This run uses the IHP SG13G2 PDK with a modified .lib file. The gates' delay, capacitance and power values were changed, so the results differ from those of the original IHP SG13G2. The other PDK files (.lef, .gds, wire RC) are unchanged.

### src/rtl/ram_port_arbiter.sv
// ram_port_arbiter
//   Shares one byte-wide RAM port between instruction fetch (IF) and the
//   load/store buffer (LSB). Multi-byte accesses are serialised one byte per
//   cycle. LSB wins ties. Each requester has one pending slot. A ROB rollback
//   flushes speculative reads but never touches stores.
//
// Ports
//   clk, rst                      clock, synchronous active-high reset
//   if_request_in/if_address_in   4-byte fetch request pulse + byte address
//   if_ready_out/if_data_out      fetch done pulse + little-endian word
//   lsb_request_in, lsb_rw_in,    load/store request pulse, 1=store,
//   lsb_address_in, lsb_goal_in,  byte address, size (1/2/else 4 bytes),
//   lsb_data_in                   store data
//   lsb_ready_out/lsb_data_out    done pulse + zero-extended load data
//   rob_rollback_in               flush of speculative work
//   io_buffer_full_in             UART buffer full (stalls IO-space writes)
//   ram_din_in/ram_dout_out/      RAM read data (one-cycle latency), write
//   ram_addr_out/ram_wr_out       data, byte address, write enable
module ram_port_arbiter (
    input  logic        clk,
    input  logic        rst,
    input  logic        if_request_in,
    input  logic [31:0] if_address_in,
    output logic        if_ready_out,
    output logic [31:0] if_data_out,
    input  logic        lsb_request_in,
    input  logic        lsb_rw_in,
    input  logic [31:0] lsb_address_in,
    input  logic [2:0]  lsb_goal_in,
    input  logic [31:0] lsb_data_in,
    output logic        lsb_ready_out,
    output logic [31:0] lsb_data_out,
    input  logic        rob_rollback_in,
    input  logic        io_buffer_full_in,
    input  logic [7:0]  ram_din_in,
    output logic [7:0]  ram_dout_out,
    output logic [31:0] ram_addr_out,
    output logic        ram_wr_out
);
    typedef enum logic [1:0] {IDLE, READ, WRITE} state_t;

    state_t      state_q, state_d;
    logic [2:0]  cnt_q, cnt_d;
    logic [2:0]  len_q, len_d;
    logic [31:0] base_q, base_d;
    logic        owner_q, owner_d;          // 1 = LSB, 0 = IF
    logic [31:0] wdata_q, wdata_d;
    logic [31:0] buf_q, buf_d;
    logic [31:0] data_q, data_d;
    logic        if_rdy_q, if_rdy_d;
    logic        lsb_rdy_q, lsb_rdy_d;
    logic        if_pend_q, if_pend_d;
    logic [31:0] if_paddr_q, if_paddr_d;
    logic        lsb_pend_q, lsb_pend_d;
    logic        lsb_prw_q, lsb_prw_d;
    logic [31:0] lsb_paddr_q, lsb_paddr_d;
    logic [2:0]  lsb_pgoal_q, lsb_pgoal_d;
    logic [31:0] lsb_pdata_q, lsb_pdata_d;

    logic        busy, if_acc, lsb_acc, if_have, lsb_have, stall, wr;
    logic [31:0] cur_addr, addr;
    logic [7:0]  dout;
    logic [1:0]  bidx;

    always_comb begin
        busy    = (state_q != IDLE);
        // A new pulse is taken only if that requester has nothing live;
        // speculative reads pulsing during a rollback are dropped.
        if_acc  = if_request_in && !if_pend_q && !(busy && !owner_q) && !rob_rollback_in;
        lsb_acc = lsb_request_in && !lsb_pend_q && !(busy && owner_q)
                  && !(rob_rollback_in && !lsb_rw_in);

        // Slot registers double as the "effective request" for this cycle.
        if_paddr_d  = if_paddr_q;
        lsb_prw_d   = lsb_prw_q;
        lsb_paddr_d = lsb_paddr_q;
        lsb_pgoal_d = lsb_pgoal_q;
        lsb_pdata_d = lsb_pdata_q;
        if (if_acc) if_paddr_d = if_address_in;
        if (lsb_acc) begin
            lsb_prw_d   = lsb_rw_in;
            lsb_paddr_d = lsb_address_in;
            lsb_pgoal_d = lsb_goal_in;
            lsb_pdata_d = lsb_data_in;
        end
        if_have  = (if_pend_q && !rob_rollback_in) || if_acc;
        lsb_have = (lsb_pend_q && !(rob_rollback_in && !lsb_prw_q)) || lsb_acc;

        state_d    = state_q;
        cnt_d      = cnt_q;
        len_d      = len_q;
        base_d     = base_q;
        owner_d    = owner_q;
        wdata_d    = wdata_q;
        buf_d      = buf_q;
        data_d     = data_q;
        if_rdy_d   = 1'b0;
        lsb_rdy_d  = 1'b0;
        if_pend_d  = if_have;
        lsb_pend_d = lsb_have;
        addr       = 32'd0;
        wr         = 1'b0;
        dout       = 8'd0;
        cur_addr   = base_q + {29'd0, cnt_q};
        bidx       = cnt_q[1:0] - 2'd1;
        stall      = io_buffer_full_in && (cur_addr[31:16] == 16'h0003);

        case (state_q)
            IDLE: begin
                if (lsb_have) begin
                    owner_d    = 1'b1;
                    base_d     = lsb_paddr_d;
                    wdata_d    = lsb_pdata_d;
                    len_d      = (lsb_pgoal_d == 3'd1) ? 3'd1 :
                                 (lsb_pgoal_d == 3'd2) ? 3'd2 : 3'd4;
                    state_d    = lsb_prw_d ? WRITE : READ;
                    cnt_d      = 3'd0;
                    buf_d      = 32'd0;
                    lsb_pend_d = 1'b0;
                end else if (if_have) begin
                    owner_d   = 1'b0;
                    base_d    = if_paddr_d;
                    len_d     = 3'd4;
                    state_d   = READ;
                    cnt_d     = 3'd0;
                    buf_d     = 32'd0;
                    if_pend_d = 1'b0;
                end
            end
            READ: begin
                // Address for byte cnt goes out while cnt < len; the RAM
                // returns it a cycle later, so byte cnt-1 is captured now.
                if (cnt_q < len_q) addr = cur_addr;
                if (rob_rollback_in) begin
                    state_d = IDLE;
                end else begin
                    if (cnt_q != 3'd0) buf_d[{bidx, 3'b000} +: 8] = ram_din_in;
                    if (cnt_q == len_q) begin
                        state_d = IDLE;
                        data_d  = buf_d;
                        if (owner_q) lsb_rdy_d = 1'b1;
                        else         if_rdy_d  = 1'b1;
                    end else begin
                        cnt_d = cnt_q + 3'd1;
                    end
                end
            end
            WRITE: begin
                addr = cur_addr;
                dout = wdata_q[{cnt_q[1:0], 3'b000} +: 8];
                wr   = !stall;
                if (!stall) begin
                    if (cnt_q == len_q - 3'd1) begin
                        state_d   = IDLE;
                        data_d    = 32'd0;
                        lsb_rdy_d = 1'b1;
                    end else begin
                        cnt_d = cnt_q + 3'd1;
                    end
                end
            end
            default: state_d = IDLE;
        endcase
    end

    always_ff @(posedge clk) begin
        if (rst) begin
            state_q     <= IDLE;
            cnt_q       <= 3'd0;
            len_q       <= 3'd0;
            base_q      <= 32'd0;
            owner_q     <= 1'b0;
            wdata_q     <= 32'd0;
            buf_q       <= 32'd0;
            data_q      <= 32'd0;
            if_rdy_q    <= 1'b0;
            lsb_rdy_q   <= 1'b0;
            if_pend_q   <= 1'b0;
            if_paddr_q  <= 32'd0;
            lsb_pend_q  <= 1'b0;
            lsb_prw_q   <= 1'b0;
            lsb_paddr_q <= 32'd0;
            lsb_pgoal_q <= 3'd0;
            lsb_pdata_q <= 32'd0;
        end else begin
            state_q     <= state_d;
            cnt_q       <= cnt_d;
            len_q       <= len_d;
            base_q      <= base_d;
            owner_q     <= owner_d;
            wdata_q     <= wdata_d;
            buf_q       <= buf_d;
            data_q      <= data_d;
            if_rdy_q    <= if_rdy_d;
            lsb_rdy_q   <= lsb_rdy_d;
            if_pend_q   <= if_pend_d;
            if_paddr_q  <= if_paddr_d;
            lsb_pend_q  <= lsb_pend_d;
            lsb_prw_q   <= lsb_prw_d;
            lsb_paddr_q <= lsb_paddr_d;
            lsb_pgoal_q <= lsb_pgoal_d;
            lsb_pdata_q <= lsb_pdata_d;
        end
    end

    // Outputs are forced quiet while reset is held, even mid-transaction.
    assign ram_addr_out  = rst ? 32'd0 : addr;
    assign ram_wr_out    = rst ? 1'b0  : wr;
    assign ram_dout_out  = rst ? 8'd0  : dout;
    assign if_ready_out  = if_rdy_q && !rst;
    assign lsb_ready_out = lsb_rdy_q && !rst;
    assign if_data_out   = (if_rdy_q && !rst) ? data_q : 32'd0;
    assign lsb_data_out  = (lsb_rdy_q && !rst) ? data_q : 32'd0;
endmodule

### config.mk
export PLATFORM = ihp-sg13g2
export DESIGN_NAME = ram_port_arbiter
export DESIGN_NICKNAME = d
export VERILOG_FILES = /design/src/rtl/ram_port_arbiter.sv
export SDC_FILE = /design/constraint.sdc
export NUM_CORES = 1
export LEC_CHECK = 0
export BUFFER_PORTS_ARGS = -buffer_cell sg13g2_buf_2
export CORE_UTILIZATION = 62
export DETAILED_ROUTE_END_ITERATION = 8
export LIB_FILES = /design/modified/sg13g2_stdcell_typ_1p20V_25C.lib
export PLACE_DENSITY = 0.88
export SLEW_MARGIN = 20
export SYNTH_ARGS = -nofsm -noshare
export SYNTH_HDL_FRONTEND = slang
export SYNTH_SLANG_ARGS = --single-unit
### constraint.sdc
create_clock -name clk -period 2.8 [get_ports clk]
set_clock_uncertainty 0.05 [all_clocks]
set_input_delay 0.56 -clock clk [delete_from_list [all_inputs] [get_ports clk]]
set_output_delay 0.56 -clock clk [all_outputs]
set_load 0.02 [all_outputs]
### ihp-sg13g2_excerpts/config.mk
# Excerpt of ihp-sg13g2/config.mk
# A value set with ?= is a default, which the design's own settings replace.
export DONT_USE_CELLS += \
sg13g2_lgcp_1 \
sg13g2_sighold \
sg13g2_slgcp_1 \
sg13g2_dfrbp_2
export IO_PLACER_V ?= Metal2
export IO_PLACER_H ?= Metal3
export MIN_ROUTING_LAYER    ?= Metal2
export MAX_ROUTING_LAYER    ?= Metal5
### ihp-sg13g2_excerpts/tech.lef
# Excerpt of ihp-sg13g2/lef/sg13g2_tech.lef
LAYER Metal2
  TYPE ROUTING ;
  DIRECTION VERTICAL ;
  PITCH 0.48 ;
  WIDTH 0.20 ;
END Metal2
LAYER Metal3
  TYPE ROUTING ;
  DIRECTION HORIZONTAL ;
  PITCH 0.42 ;
  WIDTH 0.20 ;
END Metal3
LAYER Metal4
  TYPE ROUTING ;
  DIRECTION VERTICAL ;
  PITCH 0.48 ;
  WIDTH 0.20 ;
END Metal4
LAYER Metal5
  TYPE ROUTING ;
  DIRECTION HORIZONTAL ;
  PITCH 0.42 ;
  WIDTH 0.20 ;
END Metal5
# Excerpt of ihp-sg13g2/lef/sg13g2_stdcell.lef
SITE CoreSite
  CLASS CORE ;
  SIZE 0.48 BY 3.78 ;
END CoreSite
### ihp-sg13g2_excerpts/setRC.tcl
# Excerpt of ihp-sg13g2/setRC.tcl
# Resistance in kohm and capacitance in pF, per um of wire. Final timing uses extracted values instead.
set_layer_rc -layer Metal2 -resistance 2.53519E-03 -capacitance 1.69121E-04
set_layer_rc -layer Metal3 -resistance 1.54329E-03 -capacitance 1.82832E-04
set_layer_rc -layer Metal4 -resistance 6.31424E-04 -capacitance 1.66454E-04
set_layer_rc -layer Metal5 -resistance 6.84051E-04 -capacitance 8.57431E-05
set_wire_rc -signal -resistance 2.07259E-03 -capacitance 1.73072E-04
set_wire_rc -clock -resistance 2.48603E-03 -capacitance 1.44812E-04
### ihp-sg13g2_excerpts/modified/cells.lib
/* modified .lib: these are not the original PDK's values */
/* Excerpt of the modified library that the flow read. Cells: for some kinds of gate, the type with
   the most total area after synthesis of run 1. It also covers part of the worst setup path after
   layout of run 1. Delay tables are given for some arcs of that path, cut to the rows and columns
   near its slews and loads. Where several tables fit an arc's edges, the slowest sets its delay;
   tables that set no delay on this path are left out. Further tables are examples, with their first
   few index points only. Other cells, attributes and tables are omitted. */
/* /design/modified/sg13g2_stdcell_typ_1p20V_25C.lib (modified) */
library (sg13g2_stdcell_typ_1p20V_25C) {
  delay_model : table_lookup;
  capacitive_load_unit (1,pf);
  leakage_power_unit : "1pW";
  time_unit : "1ns";
  voltage_unit : "1V";
  input_threshold_pct_fall : 50;
  input_threshold_pct_rise : 50;
  nom_voltage : 1.2;
  output_threshold_pct_fall : 50;
  output_threshold_pct_rise : 50;
  slew_lower_threshold_pct_fall : 20;
  slew_lower_threshold_pct_rise : 20;
  slew_upper_threshold_pct_fall : 80;
  slew_upper_threshold_pct_rise : 80;
  power_lut_template (POWER_7x7ds1) {
    variable_1 : input_transition_time;
    variable_2 : total_output_net_capacitance;
  }
  lu_table_template (TIMING_DELAY_7x7ds1) {
    variable_1 : input_net_transition;
    variable_2 : total_output_net_capacitance;
  }
  power_lut_template (passive_POWER_7x1ds1) {
    variable_1 : input_transition_time;
  }
  cell (sg13g2_a21oi_1) {
    area : 9.072;
    cell_leakage_power : 49.2251;
    pin (Y) {
      direction : "output";
      function : "!((A1*A2)+B1)";
      timing () {
        related_pin : "A1";
        timing_sense : negative_unate;
        timing_type : combinational;
        cell_rise (TIMING_DELAY_7x7ds1) {
          index_1 ("0.0186, 0.0966, 0.174");
          index_2 ("0.001, 0.0234");
          values ( \
            "0.027677, 0.105435", \
            "0.0428622, 0.124586", \
            "0.0511746, 0.140687" \
          );
        }
      }
    }
    pin (A1) {
      direction : "input";
      capacitance : 0.0029235;
      rise_capacitance : 0.00289634;
      fall_capacitance : 0.00295066;
    }
    pin (A2) {
      direction : "input";
      capacitance : 0.00295801;
      rise_capacitance : 0.00300295;
      fall_capacitance : 0.00291307;
    }
    pin (B1) {
      direction : "input";
      capacitance : 0.00279194;
      rise_capacitance : 0.00286034;
      fall_capacitance : 0.00272356;
    }
  }
  cell (sg13g2_and2_1) {
    area : 9.072;
    cell_leakage_power : 105.96;
    pin (X) {
      direction : "output";
      function : "(A*B)";
      timing () {
        related_pin : "A";
        timing_sense : positive_unate;
        timing_type : combinational;
        cell_rise (TIMING_DELAY_7x7ds1) {
          index_1 ("0.0186, 0.0966");
          index_2 ("0.001, 0.0234");
          values ( \
            "0.0656345, 0.133731", \
            "0.0975023, 0.166563" \
          );
        }
      }
    }
    pin (A) {
      direction : "input";
      capacitance : 0.0030765;
      rise_capacitance : 0.00307869;
      fall_capacitance : 0.0030743;
    }
    pin (B) {
      direction : "input";
      capacitance : 0.00306871;
      rise_capacitance : 0.00313329;
      fall_capacitance : 0.00300412;
    }
  }
  cell (sg13g2_buf_1) {
    area : 7.2576;
    cell_leakage_power : 91.5631;
    pin (X) {
      direction : "output";
      function : "A";
    }
    pin (A) {
      direction : "input";
      capacitance : 0.0026029;
      rise_capacitance : 0.00263664;
      fall_capacitance : 0.00256916;
    }
  }
  cell (sg13g2_buf_2) {
    area : 9.072;
    pin (X) {
      direction : "output";
      function : "A";
      timing () {
        related_pin : "A";
        timing_sense : positive_unate;
        timing_type : combinational;
        cell_fall (TIMING_DELAY_7x7ds1) {
          index_1 ("0.0186, 0.0966");
          index_2 ("0.001, 0.0468");
          values ( \
            "0.0354077, 0.0710894", \
            "0.0564506, 0.0928864" \
          );
        }
      }
    }
    pin (A) {
      direction : "input";
      capacitance : 0.00301215;
      rise_capacitance : 0.00306245;
      fall_capacitance : 0.00296185;
    }
  }
  cell (sg13g2_dfrbpq_1) {
    area : 48.9888;
    cell_leakage_power : 336.941;
    pin (Q) {
      direction : "output";
      function : "IQ";
      timing () {
        related_pin : "CLK";
        timing_sense : non_unate;
        timing_type : rising_edge;
        cell_rise (TIMING_DELAY_7x7ds1) {
          index_1 ("0.0186, 0.0966");
          index_2 ("0.001, 0.0234, 0.039");
          values ( \
            "0.104729, 0.148443, 0.177464", \
            "0.129902, 0.174, 0.2031" \
          );
        }
      }
    }
    pin (CLK) {
      direction : "input";
      capacitance : 0.00254811;
      rise_capacitance : 0.0027318;
      fall_capacitance : 0.00233379;
      internal_power () {
        rise_power (passive_POWER_7x1ds1) {
          index_1 ("0.0186, 0.0966");
          values ( \
            "0.0142504, 0.013752" \
          );
        }
      }
    }
    pin (D) {
      direction : "input";
      capacitance : 0.00130605;
      rise_capacitance : 0.00129677;
      fall_capacitance : 0.00131534;
    }
    pin (RESET_B) {
      direction : "input";
      capacitance : 0.00467973;
      rise_capacitance : 0.00468886;
      fall_capacitance : 0.00467211;
    }
    ff (IQ,IQN) {
      clear : "RESET_B'";
      clocked_on : "CLK";
      next_state : "D";
    }
  }
  cell (sg13g2_inv_1) {
    area : 5.4432;
    cell_leakage_power : 34.6518;
    pin (Y) {
      direction : "output";
      function : "!(A)";
      timing () {
        related_pin : "A";
        timing_sense : negative_unate;
        timing_type : combinational;
        cell_rise (TIMING_DELAY_7x7ds1) {
          index_1 ("0.0186, 0.0966, 0.174");
          index_2 ("0.001, 0.0234");
          values ( \
            "0.0199478, 0.08235", \
            "0.0386384, 0.123558", \
            "0.0479755, 0.156199" \
          );
        }
      }
    }
    pin (A) {
      direction : "input";
      capacitance : 0.00263805;
      rise_capacitance : 0.00268566;
      fall_capacitance : 0.00259045;
    }
  }
  cell (sg13g2_mux2_1) {
    area : 18.144;
    cell_leakage_power : 219.242;
    pin (X) {
      direction : "output";
      function : "(!S*A0)+(S*A1)";
      timing () {
        related_pin : "A0";
        timing_sense : positive_unate;
        timing_type : combinational;
        cell_rise (TIMING_DELAY_7x7ds1) {
          index_1 ("0.0186, 0.0966, 0.174");
          index_2 ("0.001, 0.0234");
          values ( \
            "0.0723191, 0.136964", \
            "0.104828, 0.169777", \
            "0.12695, 0.192716" \
          );
        }
      }
      internal_power () {
        related_pin : "S";
        rise_power (POWER_7x7ds1) {
          index_1 ("0.0186, 0.0966, 0.174");
          index_2 ("0.001, 0.0234");
          values ( \
            "0.0135244, 0.0140915", \
            "0.0133883, 0.0139266", \
            "0.0133418, 0.0137746" \
          );
        }
      }
    }
    pin (A0) {
      direction : "input";
      capacitance : 0.0030308;
      rise_capacitance : 0.00307708;
      fall_capacitance : 0.00298451;
    }
    pin (A1) {
      direction : "input";
      capacitance : 0.00314422;
      rise_capacitance : 0.00319032;
      fall_capacitance : 0.00309813;
    }
    pin (S) {
      direction : "input";
      capacitance : 0.00550484;
      rise_capacitance : 0.00555528;
      fall_capacitance : 0.00545439;
    }
  }
  cell (sg13g2_nand2_1) {
    area : 7.2576;
    cell_leakage_power : 42.2477;
    pin (Y) {
      direction : "output";
      function : "!(A*B)";
      internal_power () {
        related_pin : "B";
        rise_power (POWER_7x7ds1) {
          index_1 ("0.0186, 0.0966");
          index_2 ("0.001, 0.0234");
          values ( \
            "0.00303068, 0.0032599", \
            "0.00279366, 0.0030484" \
          );
        }
      }
    }
    pin (A) {
      direction : "input";
      capacitance : 0.0040403;
      rise_capacitance : 0.0040987;
      fall_capacitance : 0.00398191;
    }
    pin (B) {
      direction : "input";
      capacitance : 0.00416937;
      rise_capacitance : 0.00433444;
      fall_capacitance : 0.00400428;
    }
  }
  cell (sg13g2_nand4_1) {
    area : 10.8864;
    pin (Y) {
      direction : "output";
      function : "!(A*B*C*D)";
      timing () {
        related_pin : "B";
        timing_sense : negative_unate;
        timing_type : combinational;
        cell_fall (TIMING_DELAY_7x7ds1) {
          index_1 ("0.0186, 0.0966");
          index_2 ("0.001, 0.0234, 0.039");
          values ( \
            "0.0619642, 0.216802, 0.323233", \
            "0.0844809, 0.244666, 0.351618" \
          );
        }
      }
    }
    pin (A) {
      direction : "input";
      capacitance : 0.00401944;
      rise_capacitance : 0.00406346;
      fall_capacitance : 0.00397541;
    }
    pin (B) {
      direction : "input";
      capacitance : 0.00421448;
      rise_capacitance : 0.00434977;
      fall_capacitance : 0.00407917;
    }
    pin (C) {
      direction : "input";
      capacitance : 0.0042407;
      rise_capacitance : 0.00439379;
      fall_capacitance : 0.00408761;
    }
    pin (D) {
      direction : "input";
      capacitance : 0.00419908;
      rise_capacitance : 0.00436978;
      fall_capacitance : 0.00402839;
    }
  }
  cell (sg13g2_nor2_1) {
    area : 7.2576;
    cell_leakage_power : 50.5833;
    pin (Y) {
      direction : "output";
      function : "!(A+B)";
      timing () {
        related_pin : "B";
        timing_sense : negative_unate;
        timing_type : combinational;
        cell_fall (TIMING_DELAY_7x7ds1) {
          index_1 ("0.0186, 0.0966, 0.174");
          index_2 ("0.001, 0.0234, 0.039");
          values ( \
            "0.0179897, 0.0604673, 0.088733", \
            "0.0354211, 0.0982204, 0.128897", \
            "0.0447258, 0.126409, 0.162514" \
          );
        }
      }
    }
    pin (A) {
      direction : "input";
      capacitance : 0.00331434;
      rise_capacitance : 0.00328328;
      fall_capacitance : 0.00334541;
    }
    pin (B) {
      direction : "input";
      capacitance : 0.00318178;
      rise_capacitance : 0.00326212;
      fall_capacitance : 0.00310142;
    }
  }
  cell (sg13g2_o21ai_1) {
    area : 9.072;
    cell_leakage_power : 73.4512;
    pin (Y) {
      direction : "output";
      function : "!((A1+A2)*B1)";
      timing () {
        related_pin : "A1";
        timing_sense : negative_unate;
        timing_type : combinational;
        cell_rise (TIMING_DELAY_7x7ds1) {
          index_1 ("0.0186, 0.0966, 0.174");
          index_2 ("0.001, 0.0234, 0.039");
          values ( \
            "0.0561469, 0.187847, 0.278027", \
            "0.0800926, 0.215067, 0.305484", \
            "0.0956626, 0.238363, 0.329111" \
          );
        }
      }
    }
    pin (A1) {
      direction : "input";
      capacitance : 0.00357384;
      rise_capacitance : 0.00367203;
      fall_capacitance : 0.00347566;
    }
    pin (A2) {
      direction : "input";
      capacitance : 0.00354104;
      rise_capacitance : 0.00373919;
      fall_capacitance : 0.00334288;
    }
    pin (B1) {
      direction : "input";
      capacitance : 0.00340221;
      rise_capacitance : 0.0034976;
      fall_capacitance : 0.00330682;
    }
  }
  cell (sg13g2_or2_1) {
    area : 9.072;
    cell_leakage_power : 97.6607;
    pin (X) {
      direction : "output";
      function : "(A+B)";
      timing () {
        related_pin : "A";
        timing_sense : positive_unate;
        timing_type : combinational;
        cell_rise (TIMING_DELAY_7x7ds1) {
          index_1 ("0.0186, 0.0966, 0.174");
          index_2 ("0.001, 0.0234, 0.039");
          values ( \
            "0.0400204, 0.0868621, 0.1177", \
            "0.0664066, 0.11362, 0.144495", \
            "0.0834229, 0.131253, 0.162099" \
          );
        }
      }
    }
    pin (A) {
      direction : "input";
      capacitance : 0.00316;
      rise_capacitance : 0.0031479;
      fall_capacitance : 0.00317208;
    }
    pin (B) {
      direction : "input";
      capacitance : 0.00294031;
      rise_capacitance : 0.00300667;
      fall_capacitance : 0.00287395;
    }
  }
  cell (sg13g2_tiehi) {
    area : 7.2576;
    cell_leakage_power : 27.2911;
    pin (L_HI) {
      direction : "output";
      function : "1";
    }
  }
  cell (sg13g2_xnor2_1) {
    area : 14.5152;
    cell_leakage_power : 165.552;
    pin (Y) {
      direction : "output";
      function : "!(A^B)";
      timing () {
        related_pin : "B";
        timing_sense : positive_unate;
        timing_type : combinational;
        when : "A";
        cell_rise (TIMING_DELAY_7x7ds1) {
          index_1 ("0.174, 0.3294");
          index_2 ("0.001, 0.0234");
          values ( \
            "0.092476, 0.145087", \
            "0.115393, 0.169902" \
          );
        }
      }
    }
    pin (A) {
      direction : "input";
      capacitance : 0.0053407;
      rise_capacitance : 0.00537223;
      fall_capacitance : 0.00530917;
    }
    pin (B) {
      direction : "input";
      capacitance : 0.00483389;
      rise_capacitance : 0.00485413;
      fall_capacitance : 0.00481366;
    }
  }
}
The following results are with the modified .lib, not the original.
The excerpt's cells in the synthesized netlist of run 1.
Instances and area: dfrbpq_1 (number 241, total area 11806.3 um2); mux2_1 (number 100, total area 1814.4 um2); nand2_1 (number 147, total area 1066.9 um2); o21ai_1 (number 112, total area 1016.1 um2); a21oi_1 (number 108, total area 979.8 um2); nor2_1 (number 127, total area 921.7 um2); buf_1 (number 122, total area 885.4 um2); and2_1 (number 84, total area 762.0 um2); xnor2_1 (number 26, total area 377.4 um2); or2_1 (number 41, total area 372.0 um2); inv_1 (number 18, total area 98.0 um2); nand4_1 (number 9, total area 98.0 um2); buf_2 (number 2, total area 18.1 um2); tiehi (number 1, total area 7.3 um2); types not in the excerpt (18) (number 298, total area 3220.4 um2); all cells (number 1436, total area 23443.7 um2).

Cell delays on the worst setup path of the routed design of run 1. With extracted wires. A load is pins plus wire; the timer also models wire resistance, so a delay can differ from the table's value at that load.

Kind: register -> output. Clock arrival at the launching flip-flop: 0.1589 ns.

Arc by arc: dfrbpq_1 (pins CLK->Q, transitions rise->rise, input wire delay 0.0000 ns, slew at the input 0.0136 ns, fanout 5, load 0.0278 pF, cell delay 0.1547 ns, arrival at the output 0.3136 ns); nand4_1 (pins B->Y, transitions rise->fall, input wire delay 0.0004 ns, slew at the input 0.0793 ns, fanout 3, load 0.0178 pF, cell delay 0.1986 ns, arrival at the output 0.5126 ns); nor4_2 (pins B->Y, transitions fall->rise, input wire delay 0.0002 ns, slew at the input 0.1941 ns, fanout 6, load 0.0393 pF, cell delay 0.3178 ns, arrival at the output 0.8305 ns); nand4_1 (pins C->Y, transitions rise->fall, input wire delay 0.0009 ns, slew at the input 0.3101 ns, fanout 7, load 0.0414 pF, cell delay 0.4344 ns, arrival at the output 1.2659 ns); nor4_1 (pins C->Y, transitions fall->rise, input wire delay 0.0015 ns, slew at the input 0.4233 ns, fanout 1, load 0.0078 pF, cell delay 0.2216 ns, arrival at the output 1.4890 ns); xnor2_1 (pins B->Y, transitions rise->rise, input wire delay 0.0001 ns, slew at the input 0.1862 ns, fanout 1, load 0.0071 pF, cell delay 0.1087 ns, arrival at the output 1.5978 ns); nor2_1 (pins B->Y, transitions rise->fall, input wire delay 0.0001 ns, slew at the input 0.0836 ns, fanout 1, load 0.0038 pF, cell delay 0.0399 ns, arrival at the output 1.6378 ns); buf_2 (pins A->X, transitions fall->fall, input wire delay 0.0000 ns, slew at the input 0.0284 ns, fanout 1, load 0.0224 pF, cell delay 0.0546 ns, arrival at the output 1.6924 ns).

Arrival time: 1.6927 ns. Required time: 2.1900 ns. Slack: 0.4973 ns.

The following results are with the modified .lib, not the original.
==> metrics.txt, run 1 <==
most frequent cells in the layout dfrbpq_1 (241), tiehi (241), buf_2 (221), nand2_1 (147), buf_1 (132); Design Power 10.5 mW; Final setup viols 0; Crit Path Max Fanout 7; Pleak 420 nW; max-fanout violation count 0; GR Util Metal2 31.3%; Req. time, crit path 2.19 ns; clk sinks 241; fillcell total 1567; RSZ-0062 raised after global routing false; Synth Register Bits 241; critical path endpoint category output pin; Final Cycle Share 82.2%; Clock Latency Late Sink 0.16 ns; worst path cell trace nand4_1, nor4_2, nand4_1, nor4_1, xnor2_1, nor2_1, buf_2; Crit. path cell count 7; post-CTS sizing 0; Iter 0 DRT Violations 806; Die W 229 um; final hold vios 0; top cell type's share of synthesized area 50.4%; top cells by area, synth dfrbpq_1 (50%), mux2_1 (7.7%), nand2_1 (4.6%); Hold Path Sink buf_q[5]; GR Layer Usage Metal4 0.315%; Hold Path Class flop to flop; terminus of the critical flop-to-flop path data_q[7]; I/O pins 221; CTS Buffer Depth 3; Starting Density 62.7%; critical path class flop to output pin; Worst Max-Slew Pin Slew 0.556 ns; port buffer count 220; CTS buffer count 40; max-slew violation count 0; vias in the first global route 11400; clock root buffer buf_8; CTS hold repair buffers 0; post-layout util 77.3%; P&R area growth vs syn 23.2%; Cell Area, Synth 23400 um2; Worst path slowest cell nand4_1; status finished clean; syn_area_per_cell 16.3 um2; Setup TNS 0 ns; Tot GR Track Use 12.1%; n_diodes 0; post-synthesis sequential area ratio 50.4%; Worst-path clk slew 0.01 ns; worst hold start buf_q[5]; largest net degree at the start of global routing 9; crit start category flop; vias 11100; Well Taps 0; die height 229 um; WL/cell 25.1 um; most used cell, CP nand4_1; CP top delay family simple AND/OR/NAND/NOR gates; Final ANT Viol Nets 0; Post-route DRC 0; Worst Hold Depth 2; layout cell share with drive strength beyond 1 13.8%; Metal3 Use GR 18.2%; Post-Synthesis Cells 1436; Min Clock Period, post-route 2.30 ns; peak supply drop 5.43 mV; CTS tree built; first-pass GRT wire length 76.3 mm; Max stage delay on crit path 0.43 ns; Peak Freq 434 MHz; gr busiest metal Metal2; Final HPWL DP 38.7 mm; worst r2r src base_q[5]; minimum setup slack among reg-to-reg paths 1.08 ns; # H-tree levels 3; data arrival time of the worst path 1.69 ns; Max-Cap Viols 0; initial antenna violation count 0; nets 2058; Slew Limit Headroom 77.8%; Reg2Reg Depth 9; final WL 48.8 mm; GR Overflow Total 0; PD cells 365 nW/um2; number of cell rows 51; Unique masters post-synth 32; ys flop type dfrbpq_1; Setup Fix Bufs, Post-CTS 0; DR vias/cell 5.71; CORE AREA 37400 um2; Syn. warnings 1; die area 52600 um2; DRT Pass-1 Iters 5; crit path buf inv count 1; GPL Wtd Cong 0.516; Synth area leader dfrbpq_1
[per-layer routing]
layer	up-vias	routed length [um]
Metal5	-	14
Metal4	4	1450
Metal3	255	21000
Metal2	5021	26300
Metal1	5820	-
[worst max-delay path by stage]
stage                  endpoint       from  slack [ns]
3_5_place_dp   ram_addr_out[29]  base_q[5]        0.66
6_report       ram_addr_out[29]  base_q[5]        0.50
4_1_cts        ram_addr_out[29]  base_q[5]        0.47
2_1_floorplan  ram_addr_out[25]  base_q[5]        1.05
5_1_grt        ram_addr_out[29]  base_q[5]        0.33
3_3_place_gp   ram_addr_out[29]  base_q[5]        0.79
[tightest hold or removal path, delay by kind of cell (launching register included)]
family | cells | cell delay, ns
DFF | 1 | 0.11
AOI/OAI and AO/OA | 2 | 0.06
[stage by stage]
stage / hold slack, ns / setup slack (ns) / area [um2] / cells
after global placement: 0.140 / 0.795 / 27200 / 1902
final: 0.145 / 0.497 / 28900 / 1945
after floorplan: 0.133 / 1.05 / 25200 / 1676
after CTS: 0.145 / 0.474 / 28900 / 1945
after global routing: 0.157 / 0.327 / 28900 / 1945
after detailed placement: 0.142 / 0.658 / 27200 / 1902
[where the power goes]
group,total [mW],internal [mW],switching [mW]
Clock,3.01,1.99,1.02
Sequential,6.48,6.38,0.0922
Combinational,1.05,0.491,0.559
Total,10.5,8.87,1.67
[sequential cells by signal, indices dropped and copies added, names as in the netlist]
name         count
base_q          32
lsb_prw_q        1
lsb_pend_q       1
if_rdy_q         1
state_q          2
buf_q           32
lsb_pdata_q     32
owner_q          1
lsb_paddr_q     32
len_q            3
data_q          32
if_pend_q        1
wdata_q         32
lsb_rdy_q        1
lsb_pgoal_q      3
cnt_q            3
if_paddr_q      32
[cell type report]
type	count	area, um2	share of cell area [%]
clock buffer	42	1710	5.92
clock inverter	1	5.44	0.0188
inverter	18	98.0	0.339
multi-input combinational	1049	10600	36.5
sequential	241	11800	40.9
tie	241	1750	6.05
timing repair buffer	353	2960	10.3
[Yosys cell counts, drive strengths merged (5+ instances only)]
library cell and instances:
dfrbpq 241, nand2 147, buf 127, nor2 127, o21ai 112, a21oi 109, nand3 106, mux2 100
and2 84, nor2b 81, nor3 43, or2 41, xnor2 26, inv 18, nor4 14, xor2 11
nand4 9, mux4 8, nand2b 8, a221oi 6, a21o 5, and4 5
[cell families (layout without fill, tap and decap cells)]
family | Yosys count | after routing | share of synthesized area, %
simple gates | 669 | 669 | 24.3
flops | 241 | 241 | 50.4
compound gates | 235 | 235 | 9.36
buf+inv | 145 | 414 | 4.57
mux | 108 | 108 | 9.04
xor+xnor | 37 | 37 | 2.29
other cells | 1 | 241 | 0.0310
(Power assumes the default switching activity.)
==> run 2: changes to the inputs <==
--- a/config.mk
+++ b/config.mk
@@ -6,10 +6,10 @@
 export NUM_CORES = 1
 export LEC_CHECK = 0
 export BUFFER_PORTS_ARGS = -buffer_cell sg13g2_buf_2
-export CORE_UTILIZATION = 62
+export CORE_UTILIZATION = 52
 export DETAILED_ROUTE_END_ITERATION = 8
 export LIB_FILES = /design/modified/sg13g2_stdcell_typ_1p20V_25C.lib
-export PLACE_DENSITY = 0.88
+export PLACE_DENSITY = 0.79
 export SLEW_MARGIN = 20
 export SYNTH_ARGS = -nofsm -noshare
 export SYNTH_HDL_FRONTEND = slang
==> constraint.sdc (replaced) <==
create_clock -name clk -period 1.9 [get_ports clk]
set_clock_uncertainty 0.05 [all_clocks]
set_input_delay 0.38 -clock clk [delete_from_list [all_inputs] [get_ports clk]]
set_output_delay 0.38 -clock clk [all_outputs]
set_load 0.02 [all_outputs]
The following results are with the modified .lib, not the original.
==> run 2 against run 1 <==
  * First-iteration DRC count down 17%
  * Non-clock buffer count increased by 18
  * Sequential power increased by 47%
  * Total power up 48%
  * Wire length up 0.96%
  * Critical path depth up 2
  * Critical path type unchanged
  * Largest cell class unchanged
  * Hold slack is essentially flat
  * Flip-flop and latch count is the same
  * Die area grew 16%
  * Clock power grew 49%
  * Utilization shrank 11 points
  * Sequential share of layout area is 0.19 points lower
==> metrics.txt, run 2 (synthesis results as in run 1) <==
nets 2076; CORE AREA 44000 um2; DR vias/cell 5.68; DRT Pass-1 Iters 5; GR Overflow Total 0; Design Power 15.6 mW; final worst slack 0.153 ns; Req. time, crit path 1.47 ns; crit start category flop; Crit Path Max Fanout 7; clk sinks 241; Die W 247 um; max-slew violation count 0; peak supply drop 6.93 mV; Clock Latency Late Sink 0.16 ns; n_diodes 0; RSZ-0062 raised after global routing false; CTS buffer count 40; final WL 49.3 mm; Slew Limit Headroom 80.8%; most frequent cells in the layout dfrbpq_1 (241), tiehi (241), buf_2 (223), buf_1 (148), nand2_1 (147); I/O pins 221; layout cell share with drive strength beyond 1 13.8%; number of cell rows 55; vias in the first global route 11600; Final setup viols 0; status finished clean; Hold Path Class flop to flop; Tot GR Track Use 10.6%; vias 11200; clock root buffer buf_8; GPL Wtd Cong 0.521; CTS Buffer Depth 3; crit path from base_q[10]; max-fanout violation count 0; worst r2r src base_q[5]; worst hold start buf_q[11]; pre-CTS WS 0.282 ns; post-layout util 65.9%; CTS hold repair buffers 0; WL/cell 25.1 um; largest net degree at the start of global routing 9; Min Clock Period, post-route 1.75 ns; port buffer count 220; Pleak 598 nW; Metal3 WL 22.0 mm; final hold vios 0; placed cells 1919; Peak Freq 572 MHz; Highest Signal Layer Metal4; # H-tree levels 3; Worst-path clk slew 0.01 ns; Metal2 Wirelength 25.9 mm; Starting Density 53.3%; Well Taps 0; die height 247 um; initial antenna violation count 0; post-CTS sizing 0; Max-Cap Viols 0; Setup TNS 0 ns; Final ANT Viol Nets 0; Setup Fix Bufs, Post-CTS 0; Final HPWL DP 38.6 mm; die area 61200 um2; Metal4 routed WL 1.34 mm; Worst Max-Slew Pin Slew 0.481 ns; Post-route DRC 0; PD cells 536 nW/um2; P&R area growth vs syn 23.8%; Iter 0 DRT Violations 671; first-pass GRT wire length 77.7 mm; CTS tree built; critical path class flop to output pin; Final Cycle Share 92.0%; critical path endpoint category output pin; data arrival time of the worst path 1.32 ns; post-route insts no fill 1963
## run 2: cell count changes in the layout (fill, tap and decap cells not counted)
cell and change:
buf_2 +2, buf_1 +16
## run 2: worst paths after layout
| check | to | slack (ns) | cells after the start |
|---|---|---|---|
| worst max register to register | data_q[3] | 0.48 | 7 |
| worst min register to register | buf_q[11] | 0.15 | 2 |
| worst max-delay path | ram_addr_out[30] | 0.15 | 9 |
| worst min-delay path | buf_q[11] | 0.15 | 2 |
## run 2: critical path: stages, from the launching register on
cell      delay [ns]
dfrbpq_1        0.18
nand4_1         0.18
nor4_2          0.14
buf_2           0.08
nand4_1         0.09
buf_1           0.11
nor4_1          0.17
xnor2_1         0.08
nor2_1          0.06
buf_2           0.06
## run 2: power breakdown
group / internal, mW / switching, mW / total, mW
registers: 9.41 / 0.134 / 9.54
logic: 0.733 / 0.820 / 1.55
clock network: 2.94 / 1.53 / 4.47
total: 13.1 / 2.49 / 15.6
## run 2: per-layer routing
| layer | vias to the layer above | GRT usage (%) |
|---|---|---|
| Metal5 | - | 0 |
| Metal4 | 0 | 0 |
| Metal3 | 255 | 16.8 |
| Metal2 | 5039 | 26.5 |
| Metal1 | 5860 | - |
## run 2: through the flow
stage               instance area [um2]  hold slack (ns)
finish                            29000            0.146
global placement                  27300            0.138
floorplan                         25200            0.133
CTS                               29000            0.145
global route                      29000            0.152
detailed placement                27300            0.142
## run 2: final cells by class
cell class | instances | area [um2]
clock inverter | 1 | 5.44
fill | 2233 | 15000
tie | 241 | 1750
clock buffer | 42 | 1710
multi-input combinational | 1049 | 10600
sequential | 241 | 11800
timing repair buffer | 371 | 3100
inverter | 18 | 98.0
